## config.mk

```make
export PLATFORM = asap7
export DESIGN_NAME = ppu_vram_access
export DESIGN_NICKNAME = d
export VERILOG_FILES = /design/src/rtl/ppu_vram_access.sv
export SDC_FILE = /design/constraint.sdc
export NUM_CORES = 1
export LEC_CHECK = 0
export BUFFER_PORTS_ARGS = -buffer_cell BUFx2_ASAP7_75t_R
export CAP_MARGIN = 5
export CORE_MARGIN = 2
export CORE_UTILIZATION = 60
export CORNER = WC
export DETAILED_ROUTE_END_ITERATION = 10
export PLACE_DENSITY = 0.87
export SETUP_SLACK_MARGIN = 10.0
export SLEW_MARGIN = 15
export SYNTH_ARGS = -nofsm -noshare
export SYNTH_HDL_FRONTEND = slang
export SYNTH_SLANG_ARGS = --single-unit
```

## constraint.sdc

```tcl
# times in ps, capacitances in fF
create_clock -name clk -period 800 [get_ports clk]
set_input_delay 80 -clock clk [delete_from_list [all_inputs] [get_ports clk]]
set_output_delay 80 -clock clk [all_outputs]
set_load 5 [all_outputs]
```

## src/rtl/ppu_vram_access.sv

```systemverilog
// VRAM access stage behind the PPU DATA register: runs one bus transaction per
// CPU request, auto-increments the VRAM address and implements the buffered read.
module ppu_vram_access #(
    parameter int                ADDR_W   = 14,
    parameter logic [ADDR_W-1:0] PAL_BASE = 14'h3F00
) (
    input  logic              clk,
    input  logic              rst_n,
    input  logic              addr_load,
    input  logic [ADDR_W-1:0] addr_in,
    input  logic              inc_32,
    input  logic              wr_req,
    input  logic [7:0]        wr_data,
    input  logic              rd_req,
    output logic [7:0]        rd_data,
    output logic              rd_valid,
    output logic [ADDR_W-1:0] vram_addr,
    output logic [7:0]        vram_wdata,
    output logic              vram_we,
    output logic              vram_re,
    input  logic [7:0]        vram_rdata,
    input  logic              vram_ack,
    output logic              busy,
    output logic              overrun
);

    localparam logic [1:0] S_IDLE  = 2'd0;
    localparam logic [1:0] S_WRITE = 2'd1;
    localparam logic [1:0] S_READ  = 2'd2;

    logic [1:0]        state_q, state_d;
    logic [ADDR_W-1:0] addr_q, addr_d;
    logic [ADDR_W-1:0] pend_addr_q, pend_addr_d;
    logic              pend_valid_q, pend_valid_d;
    logic [7:0]        wdata_q, wdata_d;
    logic [7:0]        rd_data_q, rd_data_d;
    logic              rd_valid_q, rd_valid_d;
    logic [7:0]        buffer_q, buffer_d;
    logic              overrun_q, overrun_d;
    logic [ADDR_W-1:0] step_amt;

    assign step_amt = inc_32 ? ADDR_W'(32) : ADDR_W'(1);

    always_comb begin
        state_d      = state_q;
        addr_d       = addr_q;
        pend_addr_d  = pend_addr_q;
        pend_valid_d = pend_valid_q;
        wdata_d      = wdata_q;
        rd_data_d    = rd_data_q;
        rd_valid_d   = 1'b0;
        buffer_d     = buffer_q;
        overrun_d    = overrun_q;

        if (state_q == S_IDLE) begin
            // A same-cycle load takes effect before the transaction starts.
            if (addr_load) begin
                addr_d = addr_in;
            end
            if (wr_req) begin
                wdata_d = wr_data;
                state_d = S_WRITE;
                if (rd_req) begin
                    overrun_d = 1'b1;
                end
            end else if (rd_req) begin
                state_d = S_READ;
            end
        end else if (state_q == S_WRITE || state_q == S_READ) begin
            if (addr_load) begin
                pend_valid_d = 1'b1;
                pend_addr_d  = addr_in;
            end
            if (wr_req || rd_req) begin
                overrun_d = 1'b1;
            end
            if (vram_ack) begin
                state_d      = S_IDLE;
                pend_valid_d = 1'b0;
                // A load arriving in the ack cycle counts as pending too.
                if (addr_load) begin
                    addr_d = addr_in;
                end else if (pend_valid_q) begin
                    addr_d = pend_addr_q;
                end else begin
                    addr_d = addr_q + step_amt;
                end
                if (state_q == S_READ) begin
                    rd_data_d  = (addr_q >= PAL_BASE) ? vram_rdata : buffer_q;
                    buffer_d   = vram_rdata;
                    rd_valid_d = 1'b1;
                end
            end
        end else begin
            state_d = S_IDLE;
        end
    end

    always_ff @(posedge clk or negedge rst_n) begin
        if (!rst_n) begin
            state_q      <= S_IDLE;
            addr_q       <= '0;
            pend_addr_q  <= '0;
            pend_valid_q <= 1'b0;
            wdata_q      <= 8'h00;
            rd_data_q    <= 8'h00;
            rd_valid_q   <= 1'b0;
            buffer_q     <= 8'h00;
            overrun_q    <= 1'b0;
        end else begin
            state_q      <= state_d;
            addr_q       <= addr_d;
            pend_addr_q  <= pend_addr_d;
            pend_valid_q <= pend_valid_d;
            wdata_q      <= wdata_d;
            rd_data_q    <= rd_data_d;
            rd_valid_q   <= rd_valid_d;
            buffer_q     <= buffer_d;
            overrun_q    <= overrun_d;
        end
    end

    // Strobes decode straight from state so an asynchronous reset drops them at once.
    assign vram_we    = (state_q == S_WRITE);
    assign vram_re    = (state_q == S_READ);
    assign busy       = (state_q != S_IDLE);
    assign vram_addr  = addr_q;
    assign vram_wdata = wdata_q;
    assign rd_data    = rd_data_q;
    assign rd_valid   = rd_valid_q;
    assign overrun    = overrun_q;

endmodule
```

==> flow_summary.json, run 1 <==
{
  "die_h_um": 12.8,
  "yosysTopAreaCell": "DFFASRHQNx1",
  "p_clk_share_pct": 12.8,
  "cts_root_buf": "BUFx2",
  "fin_util_pct": 75.4,
  "design_area_um2": 57.0,
  "setup_violations": 0,
  "drc": 0,
  "crit_type": "reg2reg",
  "n_fill_cell": 399,
  "vias_per_cell": 6.75,
  "synth_top_area_share_pct": 46.2,
  "diodes": 0,
  "clock.fmax_mhz": 1710,
  "maxSlewViolCount": 0,
  "required_ps": 859,
  "syn2layout_area_growth_pct": 22.0,
  "skew_ps": 8.44,
  "cts_made_buffers": 9,
  "post-cts-setup-buffers": 0,
  "p_int_w": 0.000211,
  "clock_path_buffers": 2,
  "p_sw_w": 0.000156,
  "power_frac_comb_pct": 48.7,
  "htree_levels": 3,
  "clkTransAtPathRegs_ps": 49,
  "wl_per_cell_um": 1.91,
  "ys_seq_elements": 57,
  "max_slew_margin_pct": 23.6,
  "cp_max_fo": 22,
  "drive_above_1_share_pct": 30.1,
  "ys_seq_area_share_pct": 46.2,
  "max_cap_viol_count": 0,
  "postSynthCellCount": 331,
  "multi_input_area_um2": 21.5,
  "synthArstFlopShare_pct": 100,
  "critPathCaptureType": "flip-flop",
  "die_area_um2": 165,
  "tightest_slew_ps": 244,
  "seq_area_um2": 21.6,
  "hold_violations": 0,
  "p_leak_nw": 501,
  "cellPowerDensity_nw_per_um2": 6440,
  "vias": 3531,
  "nets": 493,
  "yosys_warnings": 1,
  "hp-class": "in2reg",
  "start_util_pct": 61.8,
  "rows": 32,
  "vdd_ir_drop_max_v": 0.00173,
  "start_kind": "flip-flop",
  "rsz0062_at_grt": "false",
  "clock-sinks": 57,
  "gp_congestion": 0.578,
  "core_um2": 75.6,
  "clk_latency_ps": 93,
  "numPortBuffers": 71,
  "place_hpwl_um": 714,
  "wl_um": 997,
  "drtIter0Drc": 120,
  "drtPass1Iterations": 4,
  "timing.hold.ws_ps": 7.63,
  "critPathArrivalTime_ps": 645,
  "swShare_pct": 42.4,
  "setup_tns_ps": 0,
  "ant_nets": 0,
  "status": "finished clean",
  "yosysMostFrequentCell": "DFFASRHQNx1",
  "yosysUniqueCellTypes": 35,
  "period_share_pct": 73.2,
  "die_w_um": 12.8,
  "grt_max_degree": 58,
  "grt_use_total_pct": 7.34,
  "seq_power_share_pct": 38.5,
  "grt_pass1_vias": 3336,
  "yosys-top-cells-area": "DFFASRHQNx1, AO21x1, NOR2x1",
  "io_pins": 72,
  "grt_overflow": 0,
  "syn_avg_cell_area_um2": 0.141,
  "syn-cell-area_um2": 46.7,
  "placed_area_um2": 54.8,
  "synth_common_cells": "DFFASRHQNx1, AO21x1, INVx1",
  "post-route-min-period_ps": 586,
  "total_power_w": 0.000367,
  "synth_ff_type": "DFFASRHQNx1",
  "cts_tree": "built",
  "grt_pass1_wl_um": 1600
}
flip-flops by register name, indices dropped and copies added, names as in the netlist:
signal / cells
buffer_q: 8
overrun: 1
pend_addr_q: 14
pend_valid_q: 1
rd_data: 8
rd_valid: 1
state_q: 2
vram_addr: 14
vram_wdata: 8
critical path, cell delays in order, from the launching register on:
cell	delay, ps
DFFASRHQNx1	156
INVx1	37
OR3x1	86
INVx1	133
OA211x2	114
AOI21x1	21
cell usage in the layout (no fill, tap or decap), types with 2 or more instances in the layout:
| cell type | instances |
|---|---|
| AOI21x1 | 15 |
| OAI21x1 | 7 |
| OR5x1 | 2 |
| TIEHIx1 | 57 |
| AO221x1 | 5 |
| BUFx10 | 2 |
| DFFASRHQNx1 | 57 |
| OA21x2 | 5 |
| AND3x1 | 7 |
| BUFx2 | 83 |
| AO21x1 | 46 |
| OR2x2 | 3 |
| NAND2x1 | 13 |
| AOI22x1 | 5 |
| OR3x1 | 12 |
| AO22x1 | 2 |
| XNOR2x2 | 3 |
| XOR2x2 | 2 |
| INVx1 | 46 |
| AND2x2 | 8 |
| NOR2x1 | 35 |
| OR4x1 | 4 |
| OA211x2 | 20 |
| XNOR2x1 | 3 |
path summary, 6_finish.rpt:
| kind | startpoint | endpoint | slack (ps) | cells after the start |
|---|---|---|---|---|
| setup / recovery | state_q[0] | rd_data[7] | 214 | 5 |
| hold / removal | wr_data[7] | vram_wdata[7] | 8 | 2 |
| setup reg to reg | state_q[0] | rd_data[7] | 214 | 5 |
| hold reg to reg | rd_data[1] | rd_data[1] | 83 | 1 |
| max in group asynchronous | rst_n | pend_addr_q[11] | 704 | 4 |
| min in group asynchronous | rst_n | rd_data[1] | 21 | 3 |
cells by family (layout without fill, tap and decap cells):
| kind of cell | after synthesis | after routing | synth area share (%) |
|---|---|---|---|
| other cells | 1 | 57 | 0.0936 |
| flops | 57 | 57 | 46.2 |
| compound gates | 110 | 110 | 25.6 |
| simple gates | 88 | 88 | 17.1 |
| xor+xnor | 8 | 8 | 2.84 |
| fa+ha+maj | 1 | 1 | 0.437 |
| buf+inv | 66 | 138 | 7.74 |
layout make-up:
cell class | count | share of cell area, %
Sequential cell | 57 | 37.9
Multi-Input combinational cell | 207 | 37.7
Timing Repair Buffer | 77 | 10.6
Tie cell | 57 | 4.37
Inverter | 46 | 3.53
Tap cell | 64 | 3.27
Clock buffer | 12 | 2.17
Clock inverter | 3 | 0.460
power groups by stage:
| stage | Combinational [W] | Clock, W | Sequential [W] |
|---|---|---|---|
| 3_3_place_gp | 0.000175 | 0 | 0.000142 |
| 4_1_cts | 0.000179 | 0.0000468 | 0.000141 |
| 5_1_grt | 0.000188 | 0.0000490 | 0.000144 |
| 2_1_floorplan | 0.000149 | 0 | 0.000135 |
| 6_report | 0.000179 | 0.0000469 | 0.000141 |
| 3_5_place_dp | 0.000178 | 0 | 0.000143 |
per-stage QoR:
step                      instances  setup WS, ps
after floorplan                 387           305
after global placement          504           244
after detailed placement        504           234
after CTS                       519           224
after global routing            523           196
final                           523           214
repair_timing:
item                      4_1_cts  5_1_grt
resized for setup               0        0
hold endpoints to repair        0       12
hold buffers                    0        2
routing by layer:
| layer | GRT usage (%) | up-vias | routed length [µm] |
|---|---|---|---|
| M1 | - | 1300 | - |
| M2 | 15.2 | 1884 | 324 |
| M6 | 0 | 0 | 0 |
| M7 | 0 | - | 0 |
| M4 | 2.34 | 62 | 110 |
| M3 | 14.9 | 285 | 501 |
| M5 | 3.37 | 0 | 61 |
No activity file was read; power rests on OpenSTA's default activity.
==> inputs of run 2 (changes only) <==
--- a/config.mk
+++ b/config.mk
@@ -8,10 +8,10 @@
 export BUFFER_PORTS_ARGS = -buffer_cell BUFx2_ASAP7_75t_R
 export CAP_MARGIN = 5
 export CORE_MARGIN = 2
-export CORE_UTILIZATION = 60
+export CORE_UTILIZATION = 56
 export CORNER = WC
 export DETAILED_ROUTE_END_ITERATION = 10
-export PLACE_DENSITY = 0.87
+export PLACE_DENSITY = 0.82
 export SETUP_SLACK_MARGIN = 10.0
 export SLEW_MARGIN = 15
 export SYNTH_ARGS = -nofsm -noshare
==> constraint.sdc (replaced) <==
# times in ps, capacitances in fF
create_clock -name clk -period 550 [get_ports clk]
set_input_delay 55 -clock clk [delete_from_list [all_inputs] [get_ports clk]]
set_output_delay 55 -clock clk [all_outputs]
set_load 5 [all_outputs]
==> flow_summary.json, run 2 (synthesized netlist as in run 1, its figures left out) <==
{
  "placedCellCount": 512,
  "die_area_um2": 173,
  "clock-sinks": 57,
  "timing.hold.ws_ps": 9.03,
  "status": "finished clean",
  "gp_congestion": 0.574,
  "numPortBuffers": 71,
  "grt_pass1_vias": 3279,
  "cts_root_buf": "BUFx2",
  "r2r_cells": 8,
  "m4_length_um": 101,
  "place_hpwl_um": 702,
  "p_leak_nw": 536,
  "drtPass1Iterations": 4,
  "cp_max_fo": 4,
  "r2r_start": "vram_addr[3]",
  "start_util_pct": 57.8,
  "critPathCapture": "vram_addr[5]",
  "mostFrequentLayoutCell": "BUFx2",
  "die_h_um": 13.1,
  "hold_violations": 0,
  "htree_levels": 3,
  "critPathLaunch": "vram_addr[3]",
  "clock_path_buffers": 2,
  "diodes": 0,
  "drive_above_1_share_pct": 35.5,
  "max_cap_viol_count": 0,
  "vias": 3661,
  "post-route-min-period_ps": 507,
  "hp-class": "in2reg",
  "fin_util_pct": 74.0,
  "worstPathCellList": "OR5x1 -> NOR2x1 -> FAx1 -> NAND2x1 -> OA211x2 -> AO21x1 -> OR2x2 -> OA21x2",
  "m3RoutedLength_um": 496,
  "rsz0062_at_grt": "false",
  "r2r_slack_ps": 43,
  "setup_violations": 0,
  "setup_tns_ps": 0,
  "wl_per_cell_um": 1.76,
  "clock.fmax_mhz": 1970,
  "drtIter0Drc": 119,
  "grt_max_degree": 58,
  "ant_nets": 0,
  "crit_type": "reg2reg",
  "clk_latency_ps": 94,
  "r2r_end": "vram_addr[5]",
  "slowest_delay_ps": 116,
  "vias_per_cell": 6.49,
  "layoutNonFillerInstCount": 564,
  "vdd_ir_drop_max_v": 0.00235,
  "maxSlewViolCount": 0,
  "cellPowerDensity_nw_per_um2": 8900,
  "skew_ps": 8.00,
  "nets": 531,
  "cts_made_buffers": 9,
  "drc": 0,
  "cts_tree": "built",
  "grt_overflow": 0,
  "die_w_um": 13.1,
  "wl_m2_um": 347,
  "layout_common_cells": "BUFx2, DFFASRHQNx1, TIEHIx1, INVx1, AO21x1",
  "cts_resized": 0,
  "required_ps": 640,
  "wl_um": 995,
  "start_kind": "flip-flop",
  "grt_use_total_pct": 6.87,
  "syn2layout_area_growth_pct": 27.9,
  "core_um2": 80.8,
  "clkTransAtPathRegs_ps": 52,
  "critPathCaptureType": "flip-flop",
  "post-cts-setup-buffers": 0,
  "io_pins": 72,
  "critPathArrivalTime_ps": 597,
  "rows": 33,
  "crit_path_top_delay_cell": "DFFASRHQNx1",
  "max_slew_margin_pct": 24.2,
  "period_share_pct": 92.2,
  "grt_pass1_wl_um": 1590,
  "tightest_slew_ps": 243
}
run 2: cell count changes in the layout (fill, tap and decap cells not counted):
cell and change:
INVx5 +1, BUFx3 +1, BUFx6f +1, INVx3 +2
BUFx10 -2, BUFx2 +36
run 2: stage by stage:
step,setup WS [ps],cell area [µm²],power [W]
after floorplan,55.1,49.2,0.000414
after global placement,60.9,55.3,0.000465
after detailed placement,51.3,55.3,0.000469
after CTS,44.1,58.8,0.000531
after global routing,24.4,59.8,0.000553
final,43.1,59.8,0.000532
run 2: timing repair:
item / in CTS / in global routing
setup endpoints to repair: 0 / 0
hold buffers: 29 / 4
endpoints found under the hold margin: 30 / 23
run 2: worst min-delay path by stage:
stage / cells past startpoint / to / startpoint
after detailed placement: 1 / rd_data[3] / rd_data[3]
final: 3 / vram_wdata[7] / wr_data[7]
after floorplan: 0 / buffer_q[0] / rst_n
after global routing: 3 / vram_wdata[7] / wr_data[7]
after global placement: 1 / rd_data[7] / rd_data[7]
after CTS: 3 / pend_valid_q / vram_ack
run 2: worst max-delay path: cells and delay by family, from the launching register on:
family          cells  cell delay (ps)
simple gates        4              183
fa+ha+maj           1               84
compound gates      3              120
flops               1              116
run 2: final cells by class:
class                           instances  area (µm²)
Clock buffer                           10       0.831
Tie cell                               57        2.49
Tap cell                               66        1.92
Fill cell                             442        21.1
Multi-Input combinational cell        207        21.5
Inverter                               46        2.01
Sequential cell                        57        21.6
Clock inverter                          6       0.510
Timing Repair Buffer                  115        8.92
run 2: layer usage:
metal / GRT usage [%] / share of wire [%]
M2: 15.1 / 35
M3: 13.4 / 50
M4: 1.96 / 10
M5: 3.13 / 5.0
M6: 0 / 0
M7: 0 / 0
run 2: report_power, final:
group / internal (W) / switching, W / leakage [nW]
clock network: 0.0000222 / 0.0000392 / 19.9
logic: 0.000120 / 0.000147 / 377
registers: 0.000159 / 0.0000442 / 138
total: 0.000302 / 0.000230 / 536
==> inputs of run 3 (changes only) <==
--- a/config.mk
+++ b/config.mk
@@ -5,7 +5,7 @@
 export SDC_FILE = /design/constraint.sdc
 export NUM_CORES = 1
 export LEC_CHECK = 0
-export BUFFER_PORTS_ARGS = -buffer_cell BUFx2_ASAP7_75t_R
+export BUFFER_PORTS_ARGS = -buffer_cell BUFx4_ASAP7_75t_R
 export CAP_MARGIN = 5
 export CORE_MARGIN = 2
 export CORE_UTILIZATION = 56
==> flow_summary.json, run 3 (synthesized netlist as in run 1, its figures left out) <==
{
  "cts_tree": "built",
  "ant_nets": 0,
  "clkTransAtPathRegs_ps": 43,
  "skew_ps": 8.49,
  "diodes": 0,
  "start_kind": "flip-flop",
  "grt_overflow": 0,
  "m4_length_um": 102,
  "wl_um": 989,
  "required_ps": 637,
  "period_share_pct": 91.7,
  "setup_violations": 0,
  "m3RoutedLength_um": 481,
  "status": "finished clean",
  "hold_violations": 0,
  "critPathArrivalTime_ps": 592,
  "tightest_slew_ps": 246,
  "post-route-min-period_ps": 505,
  "htree_levels": 3,
  "cp_max_fo": 4,
  "max_cap_viol_count": 0,
  "hp-class": "in2reg",
  "critPathCaptureType": "flip-flop",
  "mostFrequentLayoutCell": "BUFx4",
  "clock.fmax_mhz": 1980,
  "layout_common_cells": "BUFx4, DFFASRHQNx1, TIEHIx1, BUFx2",
  "post-cts-setup-buffers": 0,
  "io_pins": 72,
  "start_util_pct": 57.8,
  "setup_tns_ps": 0,
  "crit_type": "reg2reg",
  "die_w_um": 13.1,
  "numPortBuffers": 71,
  "p_leak_nw": 580,
  "grt_max_degree": 58,
  "place_hpwl_um": 706,
  "total_power_w": 0.000563,
  "rows": 33,
  "drc": 0,
  "gp_congestion": 0.558,
  "fin_util_pct": 75.8,
  "wl_per_cell_um": 1.77,
  "core_um2": 80.8,
  "dp_slack_ps": 53.0,
  "clock_path_buffers": 2,
  "grt_pass1_vias": 3319,
  "max_slew_margin_pct": 23.2,
  "clk_latency_ps": 92,
  "vdd_ir_drop_max_v": 0.00283,
  "setup_ws_ps": 45.4,
  "clock-sinks": 57,
  "grt_pass1_wl_um": 1590,
  "nets": 525,
  "cts_root_buf": "BUFx2",
  "cellPowerDensity_nw_per_um2": 9190,
  "drtIter0Drc": 102,
  "maxSlewViolCount": 0,
  "vias_per_cell": 6.56,
  "drtPass1Iterations": 3,
  "drive_above_1_share_pct": 34.8,
  "timing.hold.ws_ps": 7.92,
  "die_area_um2": 173,
  "vias": 3658,
  "cts_made_buffers": 9,
  "rsz0062_at_grt": "false",
  "wl_m2_um": 353,
  "grt_use_total_pct": 6.94,
  "die_h_um": 13.1,
  "syn2layout_area_growth_pct": 31.1
}
## run 3: worst paths after layout
| path | from | cells past startpoint | to | slack [ps] |
|---|---|---|---|---|
| worst min register to register | rd_data[0] | 1 | rd_data[0] | 83 |
| worst max-delay path | vram_addr[3] | 8 | vram_addr[5] | 45 |
| min in group asynchronous | rst_n | 2 | pend_addr_q[10] | 15 |
| worst max register to register | vram_addr[3] | 8 | vram_addr[5] | 45 |
| worst min-delay path | vram_ack | 3 | pend_valid_q | 8 |
| max in group asynchronous | rst_n | 2 | vram_addr[9] | 465 |
## run 3: final cells by class
type | instances | area, µm²
inverters | 46 | 2.01
well taps | 66 | 1.92
repair buffers | 109 | 10.0
fillers | 404 | 19.5
tie cells | 57 | 2.49
clock buffers | 16 | 1.76
multi-input cells | 207 | 21.5
flip-flops and latches | 57 | 21.6
## run 3: routing by layer
layer,share of wire (%),vias to the layer above,GRT usage (%)
M7,0,-,0
M6,0,0,0
M5,5.3,0,2.92
M4,10,60,2.27
M3,49,241,13.8
M2,36,1991,14.9
M1,-,1366,-
## run 3: per-stage QoR
step	area (µm²)	cells
floorplan	49.2	387
global placement	57.3	512
detailed placement	57.3	512
CTS	60.9	553
global route	61.3	558
finish	61.3	558
## run 3: where the power goes
part	leakage (nW)	internal [W]	switching, W
Combinational	411	0.000137	0.000148
Sequential	138	0.000160	0.0000415
Clock	29.7	0.0000428	0.0000340
## run 3: what timing repair did
| action | in CTS | in global routing |
|---|---|---|
| hold endpoints to repair | 27 | 5 |
| resized for setup | 0 | 0 |
| hold buffers | 25 | 5 |
## run 3: worst max-delay path: stages (launching register included)
cell and delay, ps:
DFFASRHQNx1 114, OR5x1 98, NOR2x1 30, FAx1 84, NAND2x1 20, OA211x2 59, AO21x1 34, OR2x2 35
OA21x2 27
